[src/rtl/countdown_gen.sv]
// Countdown sequencer: lights an LED bar and extinguishes one LED per step, MSB first, then flags done.
// Latency: every output is registered; inputs sampled on a rising clk edge take effect on that edge.
// Backpressure: none; pause_in freezes the count, abort_in returns to IDLE with top priority.
module countdown_gen #(
    parameter int CLOCK_FREQ      = 12000000,
    parameter int PRESCALER_COUNT = CLOCK_FREQ / 4,
    parameter int N_LEDS          = 4,
    parameter int TICKS_PER_STEP  = 8,
    parameter int BLINK           = 1
) (
    input  logic                        clk,
    input  logic                        reset_n,
    input  logic                        start_in,
    input  logic                        abort_in,
    input  logic                        pause_in,
    output logic [N_LEDS-1:0]           leds_out,
    output logic                        busy_out,
    output logic                        cd_done_out,
    output logic                        done_pulse_out,
    output logic [$clog2(N_LEDS+1)-1:0] remaining_out
);

    localparam int PW = $clog2(PRESCALER_COUNT);
    localparam int SW = (TICKS_PER_STEP > 1) ? $clog2(TICKS_PER_STEP) : 1;
    localparam int RW = $clog2(N_LEDS + 1);

    typedef enum logic [1:0] {
        IDLE   = 2'd0,
        RUN    = 2'd1,
        PAUSED = 2'd2,
        DONE   = 2'd3
    } state_t;

    state_t            state_q, state_d;
    logic [PW-1:0]     psc_q, psc_d;
    logic [SW-1:0]     step_q, step_d;
    logic              phase_q, phase_d;
    logic [N_LEDS-1:0] mask_q, mask_d;
    logic [RW-1:0]     rem_q, rem_d;
    logic [N_LEDS-1:0] leds_q, leds_d;
    logic              busy_q, busy_d;
    logic              done_q, done_d;
    logic              pulse_q, pulse_d;
    logic              tick;
    logic              wrap;

    // State and counter registers; everything clears asynchronously on reset.
    always_ff @(posedge clk or negedge reset_n) begin
        if (!reset_n) begin
            state_q <= IDLE;
            psc_q   <= '0;
            step_q  <= '0;
            phase_q <= 1'b0;
            mask_q  <= '0;
            rem_q   <= '0;
            leds_q  <= '0;
            busy_q  <= 1'b0;
            done_q  <= 1'b0;
            pulse_q <= 1'b0;
        end else begin
            state_q <= state_d;
            psc_q   <= psc_d;
            step_q  <= step_d;
            phase_q <= phase_d;
            mask_q  <= mask_d;
            rem_q   <= rem_d;
            leds_q  <= leds_d;
            busy_q  <= busy_d;
            done_q  <= done_d;
            pulse_q <= pulse_d;
        end
    end

    // Next-state, counter and output computation; abort beats start beats pause.
    always_comb begin
        state_d = state_q;
        psc_d   = psc_q;
        step_d  = step_q;
        phase_d = phase_q;
        mask_d  = mask_q;
        rem_d   = rem_q;
        pulse_d = 1'b0;
        leds_d  = '0;
        // >= on terminal values lets a corrupted counter fall back into range.
        tick    = (state_q == RUN) && (psc_q >= PW'(PRESCALER_COUNT - 1));
        wrap    = tick && (step_q >= SW'(TICKS_PER_STEP - 1));

        if (abort_in) begin
            state_d = IDLE;
            psc_d   = '0;
            step_d  = '0;
            phase_d = 1'b0;
            mask_d  = '0;
            rem_d   = '0;
        end else if (start_in && (state_q == IDLE || state_q == DONE)) begin
            state_d = RUN;
            psc_d   = '0;
            step_d  = '0;
            phase_d = 1'b0;
            mask_d  = {N_LEDS{1'b1}};
            rem_d   = RW'(N_LEDS);
        end else if (state_q == RUN) begin
            // A RUN cycle always counts, even the one that enters PAUSED.
            psc_d = tick ? '0 : psc_q + PW'(1);
            if (tick) begin
                phase_d = ~phase_q;
                step_d  = wrap ? '0 : step_q + SW'(1);
            end
            if (wrap) begin
                mask_d = mask_q >> 1;
                rem_d  = rem_q - RW'(1);
            end
            if (wrap && (mask_q == N_LEDS'(1))) begin
                state_d = DONE;
                pulse_d = 1'b1;
            end else if (pause_in) begin
                state_d = PAUSED;
            end
        end else if (state_q == PAUSED) begin
            if (!pause_in) begin
                state_d = RUN;
            end
        end

        busy_d = (state_d == RUN) || (state_d == PAUSED);
        done_d = (state_d == DONE);
        if (busy_d) begin
            if (BLINK != 0) begin
                leds_d = mask_d & {N_LEDS{~phase_d}};
            end else begin
                leds_d = mask_d;
            end
        end
    end

    assign leds_out       = leds_q;
    assign busy_out       = busy_q;
    assign cd_done_out    = done_q;
    assign done_pulse_out = pulse_q;
    assign remaining_out  = rem_q;

endmodule
[config.mk]
export PLATFORM = asap7
export DESIGN_NAME = countdown_gen
export DESIGN_NICKNAME = d
export VERILOG_FILES = /design/src/rtl/countdown_gen.sv
export SDC_FILE = /design/constraint.sdc
export NUM_CORES = 1
export LEC_CHECK = 0
export BUFFER_PORTS_ARGS = -buffer_cell BUFx2_ASAP7_75t_R
export CAP_MARGIN = 25
export CORE_UTILIZATION = 30
export CORNER = WC
export DETAILED_ROUTE_END_ITERATION = 12
export PLACE_DENSITY = 0.56
export SLEW_MARGIN = 40
export SYNTH_ARGS = -nofsm -noshare
export SYNTH_HDL_FRONTEND = slang
export SYNTH_SLANG_ARGS = --single-unit
[constraint.sdc]
# times in ps, capacitances in fF
create_clock -name clk -period 710 [get_ports clk]
set_input_delay 71 -clock clk [delete_from_list [all_inputs] [get_ports clk]]
set_output_delay 71 -clock clk [all_outputs]
set_load 0.5 [all_outputs]
==> results.md, run 1 <==
- Status: completed
- Largest net degree at the start of global routing: 23
- CTS clock-pin slew for the worst setup and hold paths: 55 ps
- Setup Skew: 8.00 ps
- Most used cell, CP: OR4x1
- Initial DRC Count: 46
- M3 wire length: 261 um
- Rows: 38
- FF+latch area: 15.9 um2
- CTS tree: built
- Post-synth top area share: 0.478
- Die ar.: 157 um2
- M4 WL post-DR: 28 um
- CTS Root Cell: BUFx2
- Place WS: 160 ps
- Slew @ Worst Pin: 154 ps
- Fillcell total: 526
- Wire length on M2: 235 um
- TritonCTS buffer count: 5
- Min-delay worst type: in2reg
- Reg2reg path depth: 7
- Ys Warns: 1
- Post-synthesis xor/xnor area fraction: 0.0771
- Compound-gate portion of the synthesized area: 0.123
- Power, Total: 78.3 uW
- Maximum buffer depth of the clock tree: 2
- Clk Latency, worst-skew pair: 81 ps
- Final Hold Fails: 0
- Register area share after synthesis: 0.478
- Port bufs: 14
- Per-cell routed wire length: 1.55 um
- Antenna fix cells: 0
- DRT antenna net count: 0
- Simple-gate share of the synthesized area: 0.248
- Proportion of layout cells with a drive suffix above 1: 0.296
- Largest area contributor in the netlist: DFFASRHQNx1
- WS Path Type: reg2reg
- Worst setup EP type: flop
- Syn Std Cell Area: 33.3 um2
- P&R area growth vs syn: 14.0%
- Final setup violation count: 0
- Starting Density: 0.310
- GP Congestion: 0.524
- Die X: 12.5 um
- Critical-path cell with the highest stage delay: DFFASRHQNx1
- First-pass GRT wire length: 894 um
- Final setup margin: 154 ps
- Fin crit period: 556 ps
- TritonRoute pass-1 iters: 2
- Gr usage total: 0.0443
- Main combinational cell family by area after synthesis: simple AND/OR/NAND/NOR gates
- DR vias: 2034
- Top post-synthesis cells by area: DFFASRHQNx1, XOR2x2, AND3x1, AND2x2, OA211x2
- Worst hold path depth: 2
- Post-synthesis adder-cell area fraction: 0.00394
- Io pins: 15
- Post-CTS Resized: 0
- Core Region: 107 um2
- Pleak: 0.370 uW
- Req. time, crit path: 765 ps
- CP max FO: 10
- WP data arrival: 612 ps
- RSZ-0062 raised after global routing: false
- Sink Count: 42
- Slowest Stage Delay on Critical Path: 115 ps
- Synth unique cells: 30
- NumNets Final: 275
- DR vias/cell: 5.88
- Critical Path, Cell by Cell: OR4x1 -> NOR3x1 -> OAI21x1 -> OR5x1 -> OR4x1 -> XOR2x2 -> AND2x2
- Relative slew margins: 0.519
- # DRC: 0
- Tcrit/Tclk final: 0.784
- Overflow after GRT: 0
- # Max-Cap Violations: 0
- Fin util: 0.353
- Startpoint types: flop
- Vias in the first global route: 1877
- Chip height: 12.5 um
- Mapped Avg Cell Area: 0.152 um2
- CTS H-Tree Depth: 2
- Pwr Density: 2060 nW/um2
- HPWL after DPL: 395 um
- Setup TNS Final: 0 ps
- Synth Register Bits: 42
- Routed WL: 535 um
- Area of the multi-input gates: 15.0 um2
- Final-report max-slew violation count: 0
- Cells after synthesis: 219
- Max frequency: 1.80 GHz
- Maximum vdd ir drop: 0.000648 V
[Yosys cell counts]
cell type and count:
AND4x1 6, OR2x2 8, AO21x1 8, AO21x2 1
BUFx2 6, AND3x1 16, BUFx6f 4, OA211x2 10
NOR2x1 10, INVx1 21, XOR2x2 9, TIEHIx1 1
AND2x2 14, OAI21x1 8, AOI21x1 4, AOI211x1 1
NAND2x2 1, OR5x1 4, AND2x4 1, XNOR2x2 7
BUFx3 4, DFFASRHQNx1 42, NOR3x1 1, OA21x2 4
NAND3x1 2, OR4x1 7, OR3x1 5, MAJx2 1
AO221x1 1, NAND2x1 12
[layout by cell type (no fill, tap or decap), drive strengths merged, types with 5 or more instances in the layout]
cell type / count
AO21: 9
INV: 21
OR4: 7
NOR2: 10
NAND2: 13
XNOR2: 7
OR2: 8
OAI21: 8
OA211: 10
TIEHI: 42
DFFASRHQN: 42
AND3: 16
AND2: 15
AND4: 6
BUF: 24
OR3: 5
XOR2: 9
[through the flow]
stage	instance area (um2)	hold WS (ps)	cells
floorplan	35.1	42.8	260
global placement	37.1	94.1	338
detailed placement	37.1	92.7	338
CTS	38.0	11.2	346
global route	38.0	8.01	346
finish	38.0	14.1	346
[area by class of cell]
class / count / share of cell area
inverter: 21 / 0.0242
tie: 42 / 0.0484
timing repair buffer: 17 / 0.0327
clock buffer: 7 / 0.0204
tap: 76 / 0.0584
multi-input combinational: 141 / 0.396
sequential: 42 / 0.420
[sequential cells by signal, indices dropped and copies added, names as in the netlist]
register        count
state_q             2
step_q              3
leds_out            4
phase_q             1
busy_out            1
cd_done_out         1
done_pulse_out      1
remaining_out       3
psc_q              22
mask_q              4
[kinds of logic (layout without fill, tap and decap cells)]
family	Yosys count	count (layout)
AOI/OAI and AO/OA	37	37
adders and majority gates	1	1
and+or+nand+nor	87	87
xor gates and xnor gates	16	16
DFF	42	42
other	1	42
buffers and inverters	35	45
[per-layer routing]
| metal | part of all wire | track usage | vias up |
|---|---|---|---|
| M5 | 0.017 | 0.00889 | 0 |
| M7 | 0 | 0 | - |
| M1 | - | - | 792 |
| M3 | 0.49 | 0.0854 | 56 |
| M6 | 0 | 0 | 0 |
| M4 | 0.052 | 0.0151 | 10 |
| M2 | 0.44 | 0.108 | 1176 |
[report_power, final]
group          total, uW  internal [uW]  switching [uW]
Combinational       11.8           4.64            6.91
Clock               31.7           14.9            16.8
Sequential          34.7           33.5            1.12
[worst paths after layout]
path / startpoint / endpoint / slack, ps
worst max register to register: psc_q[2]$_DFFE_PN0P_ / psc_q[19]$_DFFE_PN0P_ / 154
worst max-delay path: psc_q[2]$_DFFE_PN0P_ / psc_q[19]$_DFFE_PN0P_ / 154
worst min register to register: step_q[2]$_DFFE_PN0P_ / step_q[2]$_DFFE_PN0P_ / 93
worst min-delay path: abort_in / remaining_out[2]$_DFFE_PN0P_ / 14
min in group asynchronous: reset_n / leds_out[1]$_DFF_PN0_ / 21
max in group asynchronous: reset_n / psc_q[0]$_DFFE_PN0P_ / 529
[critical path, delay by kind of cell (launching register included)]
kind | cells | cell delay, ps
XOR/XNOR | 1 | 57
AND/OR/NAND/NOR | 5 | 299
AO/OA/AOI/OAI | 1 | 59
flip-flops | 1 | 115
[timing repair]
item / 4_1_cts / 5_1_grt
setup buffers: 0 / 0
endpoints found under the setup margin: 0 / 0
endpoints found under the hold margin: 6 / 0
hold buffers: 1 / 0
Power figures use the tool's default switching activity.
==> run 2, diff against run 1 <==
==> constraint.sdc (replaced) <==
# times in ps, capacitances in fF
create_clock -name clk -period 550 [get_ports clk]
set_input_delay 55 -clock clk [delete_from_list [all_inputs] [get_ports clk]]
set_output_delay 55 -clock clk [all_outputs]
set_load 0.5 [all_outputs]
==> run 2 against run 1 <==
Setup slack worse by 130 ps. Die area stayed put. Clock skew is 1.7 ps higher. Critical endpoint is now psc_q[12]$_DFFE_PN0P_. Maximum frequency is 6.6% higher. First-iteration DRC count is 50% higher. Register-to-register slack worse by 130 ps. Flip-flop and latch count stayed put. Largest cell class unchanged. Combinational power is 40% higher. Critical path depth is 1 higher. Final area is 4.0% higher.
==> results.md, run 2 (synthesis results as in run 1) <==
- Status: completed
- Die X: 12.5 um (unchanged)
- Antenna fix cells: 0 (unchanged)
- Sequential power share: 0.457 (+0.014)
- Proportion of layout cells with a drive suffix above 1: 0.345 (+0.0485)
- Min-delay worst type: in2reg
- Commonest cells after routing, fill and taps aside: DFFASRHQNx1, TIEHIx1, BUFx2
- Core Region: 107 um2 (unchanged)
- Pleak: 0.400 uW (+8.1%)
- Maximum buffer depth of the clock tree: 2 (unchanged)
- Setup TNS Final: 0 ps (unchanged)
- Maximum vdd ir drop: 0.00102 V (+58%)
- CTS clock-pin slew for the worst setup and hold paths: 66 ps (+11 ps)
- Clock Power Share: 0.375 (-0.030)
- Max FFs per register: 22 (unchanged)
- Finished Layout Cells: 366 (+5.8%)
- Hold slack: 12.8 ps (-1.35 ps)
- Final-report max-slew violation count: 0 (unchanged)
- Rows: 38 (unchanged)
- WP data arrival: 590 ps (-22 ps)
- Post-CTS Resized: 0 (unchanged)
- Fillcell total: 513 (-2.5%)
- Max frequency: 1.92 GHz (+6.6%)
- TritonCTS buffer count: 5 (unchanged)
- DR vias: 2073 (+1.9%)
- CTS H-Tree Depth: 2 (unchanged)
- Fin crit period: 522 ps (-34.4 ps)
- Initial DRC Count: 69 (+50%)
- First-pass GRT wire length: 901 um (+0.78%)
- RSZ-0062 raised after global routing: false
- P&R area growth vs syn: 18.5%
- WS Path Type: reg2reg
- Startpoint types: flop
- Per-cell routed wire length: 1.49 um (-3.9%)
- NumNets Final: 294 (+6.9%)
- Critical Path, Cell by Cell: OR4x1 -> NOR3x1 -> OAI21x1 -> BUFx2 -> OR3x1 -> OR2x2 -> XOR2x2 -> AND2x2
- Gr usage total: 0.0450 (+0.000711)
- Final Hold Fails: 0 (unchanged)
- Worst setup EP type: flop
- Port bufs: 14 (unchanged)
- CTS Root Cell: BUFx2
- # Max-Cap Violations: 0 (unchanged)
- Req. time, crit path: 618 ps (-148 ps)
- Vias in the first global route: 1970 (+5.0%)
- Fin util: 0.367 (+0.0140)
- Starting Density: 0.310 (unchanged)
- NetSw: 37.0 uW (+49%)
- DRT antenna net count: 0 (unchanged)
- # DRC: 0 (unchanged)
- Slew @ Worst Pin: 113 ps (-40.7 ps)
- Relative slew margins: 0.646 (+0.127)
- CP max FO: 9 (-1)
- Setup Skew: 9.65 ps (+1.65 ps)
- DR vias/cell: 5.66 (-3.7%)
- Internal power: 60.7 uW (+14%)
- Tcrit/Tclk final: 0.949 (+0.165)
- TritonRoute pass-1 iters: 3 (+1)
- Clk Latency, worst-skew pair: 87 ps (+6 ps)
- Critical-path cell with the highest stage delay: DFFASRHQNx1
- Final setup violation count: 0 (unchanged)
- CP bufs+invs: 1 (+1)
- Placed Cells: 352 (+4.1%)
- Kind of cell with the highest combined delay on the critical path: simple AND/OR/NAND/NOR gates
- Die ar.: 157 um2 (unchanged)
- Largest net degree at the start of global routing: 28 (+22%)
- HPWL after DPL: 409 um (+3.5%)
- Sink Count: 42 (unchanged)
- Routed WL: 544 um (+1.7%)
- Overflow after GRT: 0 (unchanged)
- Io pins: 15 (unchanged)
- Comb pwr share: 0.168 (+0.017)
- Pwr Density: 2490 nW/um2 (+21%)
- Reg with most FFs: psc_q
- CTS tree: built
- Chip height: 12.5 um (unchanged)
- Switching share of power: 0.377 (+0.0594)
- GP Congestion: 0.514 (-2.0%)
- Slowest Stage Delay on Critical Path: 119 ps (+4 ps)
run 2: cell count changes in the layout (fill, tap and decap cells not counted), sizes merged:
cell  delta
BUF     +17
INV      +3
run 2: layout make-up:
| class | count | area [um2] | area share |
|---|---|---|---|
| clock buffer | 5 | 0.365 | 0.00924 |
| clock inverter | 3 | 0.306 | 0.00776 |
| inverter | 21 | 0.919 | 0.0233 |
| multi-input combinational | 141 | 15.0 | 0.381 |
| sequential | 42 | 15.9 | 0.404 |
| tap | 76 | 2.22 | 0.0562 |
| tie | 42 | 1.84 | 0.0466 |
| timing repair buffer | 36 | 2.84 | 0.0721 |
run 2: metrics by stage:
| stage | area (um2) | total power, uW | setup WS [ps] |
|---|---|---|---|
| detailed placement | 38.2 | 62.0 | 33.7 |
| global route | 39.5 | 102 | 5.21 |
| global placement | 38.2 | 62.0 | 38.6 |
| floorplan | 35.1 | 59.1 | 23.7 |
| finish | 39.5 | 98.1 | 28.0 |
| CTS | 39.0 | 98.4 | 26.5 |
run 2: power by group through the flow:
stage | Clock (uW) | Combinational (uW) | Sequential, uW
2_1_floorplan | 0 | 13.0 | 46.0
6_report | 36.8 | 16.5 | 44.8
4_1_cts | 37.6 | 16.0 | 44.8
3_5_place_dp | 0 | 15.7 | 46.2
3_3_place_gp | 0 | 15.8 | 46.2
5_1_grt | 39.9 | 17.7 | 44.9
run 2: timing repair:
item                      4_1_cts  5_1_grt
hold endpoints to repair       28        7
setup buffers                   0        0
hold buffers                    2        2
run 2: worst reg2reg max path: cells and delay by family, from the launching register on:
kind	cells	stage delay, ps
buf+inv	1	51
compound gates	1	27
flops	1	119
simple gates	5	259
xor+xnor	1	49
run 2: path summary, 6_finish.rpt:
path | cells after the start | endpoint | slack [ps] | from
max | 8 | psc_q[12]$_DFFE_PN0P_ | 28 | psc_q[1]$_DFFE_PN0P_
min | 3 | remaining_out[2]$_DFFE_PN0P_ | 13 | abort_in
min reg2reg | 1 | step_q[2]$_DFFE_PN0P_ | 89 | step_q[2]$_DFFE_PN0P_
max reg2reg | 8 | psc_q[12]$_DFFE_PN0P_ | 28 | psc_q[1]$_DFFE_PN0P_
max in group asynchronous | 7 | psc_q[2]$_DFFE_PN0P_ | 336 | reset_n
min in group asynchronous | 4 | leds_out[1]$_DFF_PN0_ | 19 | reset_n
run 2: per-layer routing:
layer	GRT usage	up-vias	routed length [um]
M1	-	831	-
M2	0.100	1166	222
M3	0.0935	66	273
M4	0.0148	10	40
M5	0.0105	0	6
M6	0	0	0
M7	0	-	0
==> run 3, diff against run 2 <==
--- a/config.mk
+++ b/config.mk
@@ -9,8 +9,10 @@
 export CAP_MARGIN = 25
 export CORE_UTILIZATION = 30
 export CORNER = WC
+export CTS_BUF_LIST = BUFx2_ASAP7_75t_R BUFx4_ASAP7_75t_R BUFx8_ASAP7_75t_R
 export DETAILED_ROUTE_END_ITERATION = 12
 export PLACE_DENSITY = 0.56
+export REMOVE_ABC_BUFFERS = 1
 export SLEW_MARGIN = 40
 export SYNTH_ARGS = -nofsm -noshare
 export SYNTH_HDL_FRONTEND = slang
==> run 3 against run 2 <==
Power shrank 5.4%. Combinational power down 4%. Non-clock buffer count decreased by 3. First-iteration DRC count down 22%. Clock power down 12%.
==> results.md, run 3 (synthesis results as in run 1) <==
- First-pass GRT wire length: 881 um (-2.2%)
- TritonCTS buffer count: 5 (unchanged)
- Maximum buffer depth of the clock tree: 2 (unchanged)
- Area of the multi-input gates: 15.0 um2 (unchanged)
- Overflow after GRT: 0 (unchanged)
- Setup Buffers After CTS: 0 (unchanged)
- Internal power: 61.8 uW (+1.8%)
- Post-CTS Resized: 0 (unchanged)
- Startpoint types: flop
- Starting Density: 0.310 (unchanged)
- Die X: 12.5 um (unchanged)
- CTS tree: built
- Sink Count: 42 (unchanged)
- Setup Skew: 8.09 ps (-1.56 ps)
- Relative slew margins: 0.548 (-0.0986)
- GP Congestion: 0.540 (+5.1%)
- TritonRoute pass-1 iters: 3 (unchanged)
- # DRC: 0 (unchanged)
- Sequential power share: 0.482 (+0.025)
- Hold buffers post-CTS: 2 (unchanged)
- Hold slack: 3.79 ps (-8.98 ps)
- P&R area growth vs syn: 16.9%
- Largest net degree at the start of global routing: 31 (+11%)
- M4 WL post-DR: 32 um (-20%)
- Wire length on M2: 229 um (+3.2%)
- CP startpoint: psc_q[3]$_DFFE_PN0P_
- Clock Power Share: 0.348 (-0.027)
- DR vias/cell: 5.71 (+0.75%)
- Fillcell total: 527 (+2.7%)
- Min-delay worst type: in2async
- Antenna fix cells: 0 (unchanged)
- Status: completed
- DR vias: 2060 (-0.63%)
- NetSw: 30.6 uW (-17%)
- Max FFs per register: 22 (unchanged)
- Max frequency: 1.92 GHz (+0.29%)
- RSZ-0062 raised after global routing: false
- Pwr Density: 2390 nW/um2 (-4.0%)
- CTS Root Cell: BUFx2
- Commonest cells after routing, fill and taps aside: DFFASRHQNx1, TIEHIx1, BUFx2
- Maximum vdd ir drop: 0.00132 V (+29%)
- # Max-Cap Violations: 0 (unchanged)
- Slew @ Worst Pin: 145 ps (+31.5 ps)
- Switching share of power: 0.330 (-0.0471)
- Req. time, crit path: 601 ps (-16 ps)
- Initial DRC Count: 54 (-22%)
- Port bufs: 14 (unchanged)
- Per-cell routed wire length: 1.45 um (-2.2%)
- M3 wire length: 257 um (-5.9%)
- HPWL after DPL: 400 um (-2.3%)
- FF+latch area: 15.9 um2 (unchanged)
- CP max FO: 9 (unchanged)
- Die ar.: 157 um2 (unchanged)
- Clk Latency, worst-skew pair: 78 ps (-8 ps)
- Proportion of layout cells with a drive suffix above 1: 0.333 (-0.0115)
- WS Path Type: reg2reg
- Routed WL: 525 um (-3.5%)
- DRT antenna net count: 0 (unchanged)
- Chip height: 12.5 um (unchanged)
- Final setup violation count: 0 (unchanged)
- Tcrit/Tclk final: 0.946 (-0.00275)
- Comb pwr share: 0.170 (+0.002)
- Worst setup EP type: flop
- Core Region: 107 um2 (unchanged)
- CTS H-Tree Depth: 2 (unchanged)
- WP data arrival: 572 ps (-18 ps)
- Setup TNS Final: 0 ps (unchanged)
- Final-report max-slew violation count: 0 (unchanged)
- Rows: 38 (unchanged)
- R2R Path Start: psc_q[3]$_DFFE_PN0P_
- Gr usage total: 0.0436 (-0.00142)
- Max Used Layer: M5
- Io pins: 15 (unchanged)
- CTS clock-pin slew for the worst setup and hold paths: 52 ps (-14 ps)
- Fin crit period: 520 ps (-1.52 ps)
- Vias in the first global route: 1923 (-2.4%)
- Final Hold Fails: 0 (unchanged)
- NumNets Final: 291 (-1.0%)
- Reg with most FFs: psc_q
- Pleak: 0.391 uW (-2.3%)
run 3: power by group through the flow:
stage	Combinational (uW)	Sequential, uW	Clock (uW)
finish	15.8	44.7	32.3
global route	16.9	44.8	35.1
CTS	15.9	44.7	33.5
detailed placement	15.7	46.1	0
global placement	15.7	46.1	0
floorplan	10.8	46.0	0
run 3: through the flow:
step | instances | cell area [um2] | setup WS (ps) | util | power (uW)
floorplan | 246 | 33.7 | 22.5 | - | 56.9
global placement | 353 | 38.2 | 38.5 | 0.356 | 61.8
detailed placement | 353 | 38.2 | 31.7 | 0.356 | 61.9
CTS | 361 | 38.9 | 26.2 | 0.362 | 94.2
global route | 361 | 38.9 | 12.1 | 0.362 | 96.9
finish | 361 | 38.9 | 29.5 | 0.362 | 92.8
run 3: critical path, cell delays in order (launching register included):
cell	delay, ps
DFFASRHQNx1	107
OR4x1	73
NOR3x1	37
OAI21x1	30
BUFx2	53
OR3x1	71
OR2x2	45
XOR2x2	48
AND2x2	28
run 3: layer usage:
| metal | vias to the layer above | track usage |
|---|---|---|
| M4 | 7 | 0.0151 |
| M5 | 0 | 0.00700 |
| M7 | - | 0 |
| M3 | 63 | 0.0862 |
| M6 | 0 | 0 |
| M2 | 1167 | 0.105 |
| M1 | 823 | - |
run 3: path summary, 6_finish.rpt:
check / endpoint / slack, ps / cells after the start
max: psc_q[12]$_DFFE_PN0P_ / 30 / 8
min: leds_out[3]$_DFF_PN0_ / 4 / 2
max reg2reg: psc_q[12]$_DFFE_PN0P_ / 30 / 8
min reg2reg: step_q[2]$_DFFE_PN0P_ / 94 / 1
max in group asynchronous: state_q[1]$_DFF_PN0_ / 417 / 3
min in group clk: remaining_out[2]$_DFFE_PN0P_ / 23 / 3
run 3: area by class of cell:
type / count / share of cell area
clock buffer: 6 / 0.0139
inverter: 21 / 0.0236
multi-input combinational: 141 / 0.387
sequential: 42 / 0.409
tap: 76 / 0.0570
tie: 42 / 0.0472
timing repair buffer: 33 / 0.0626
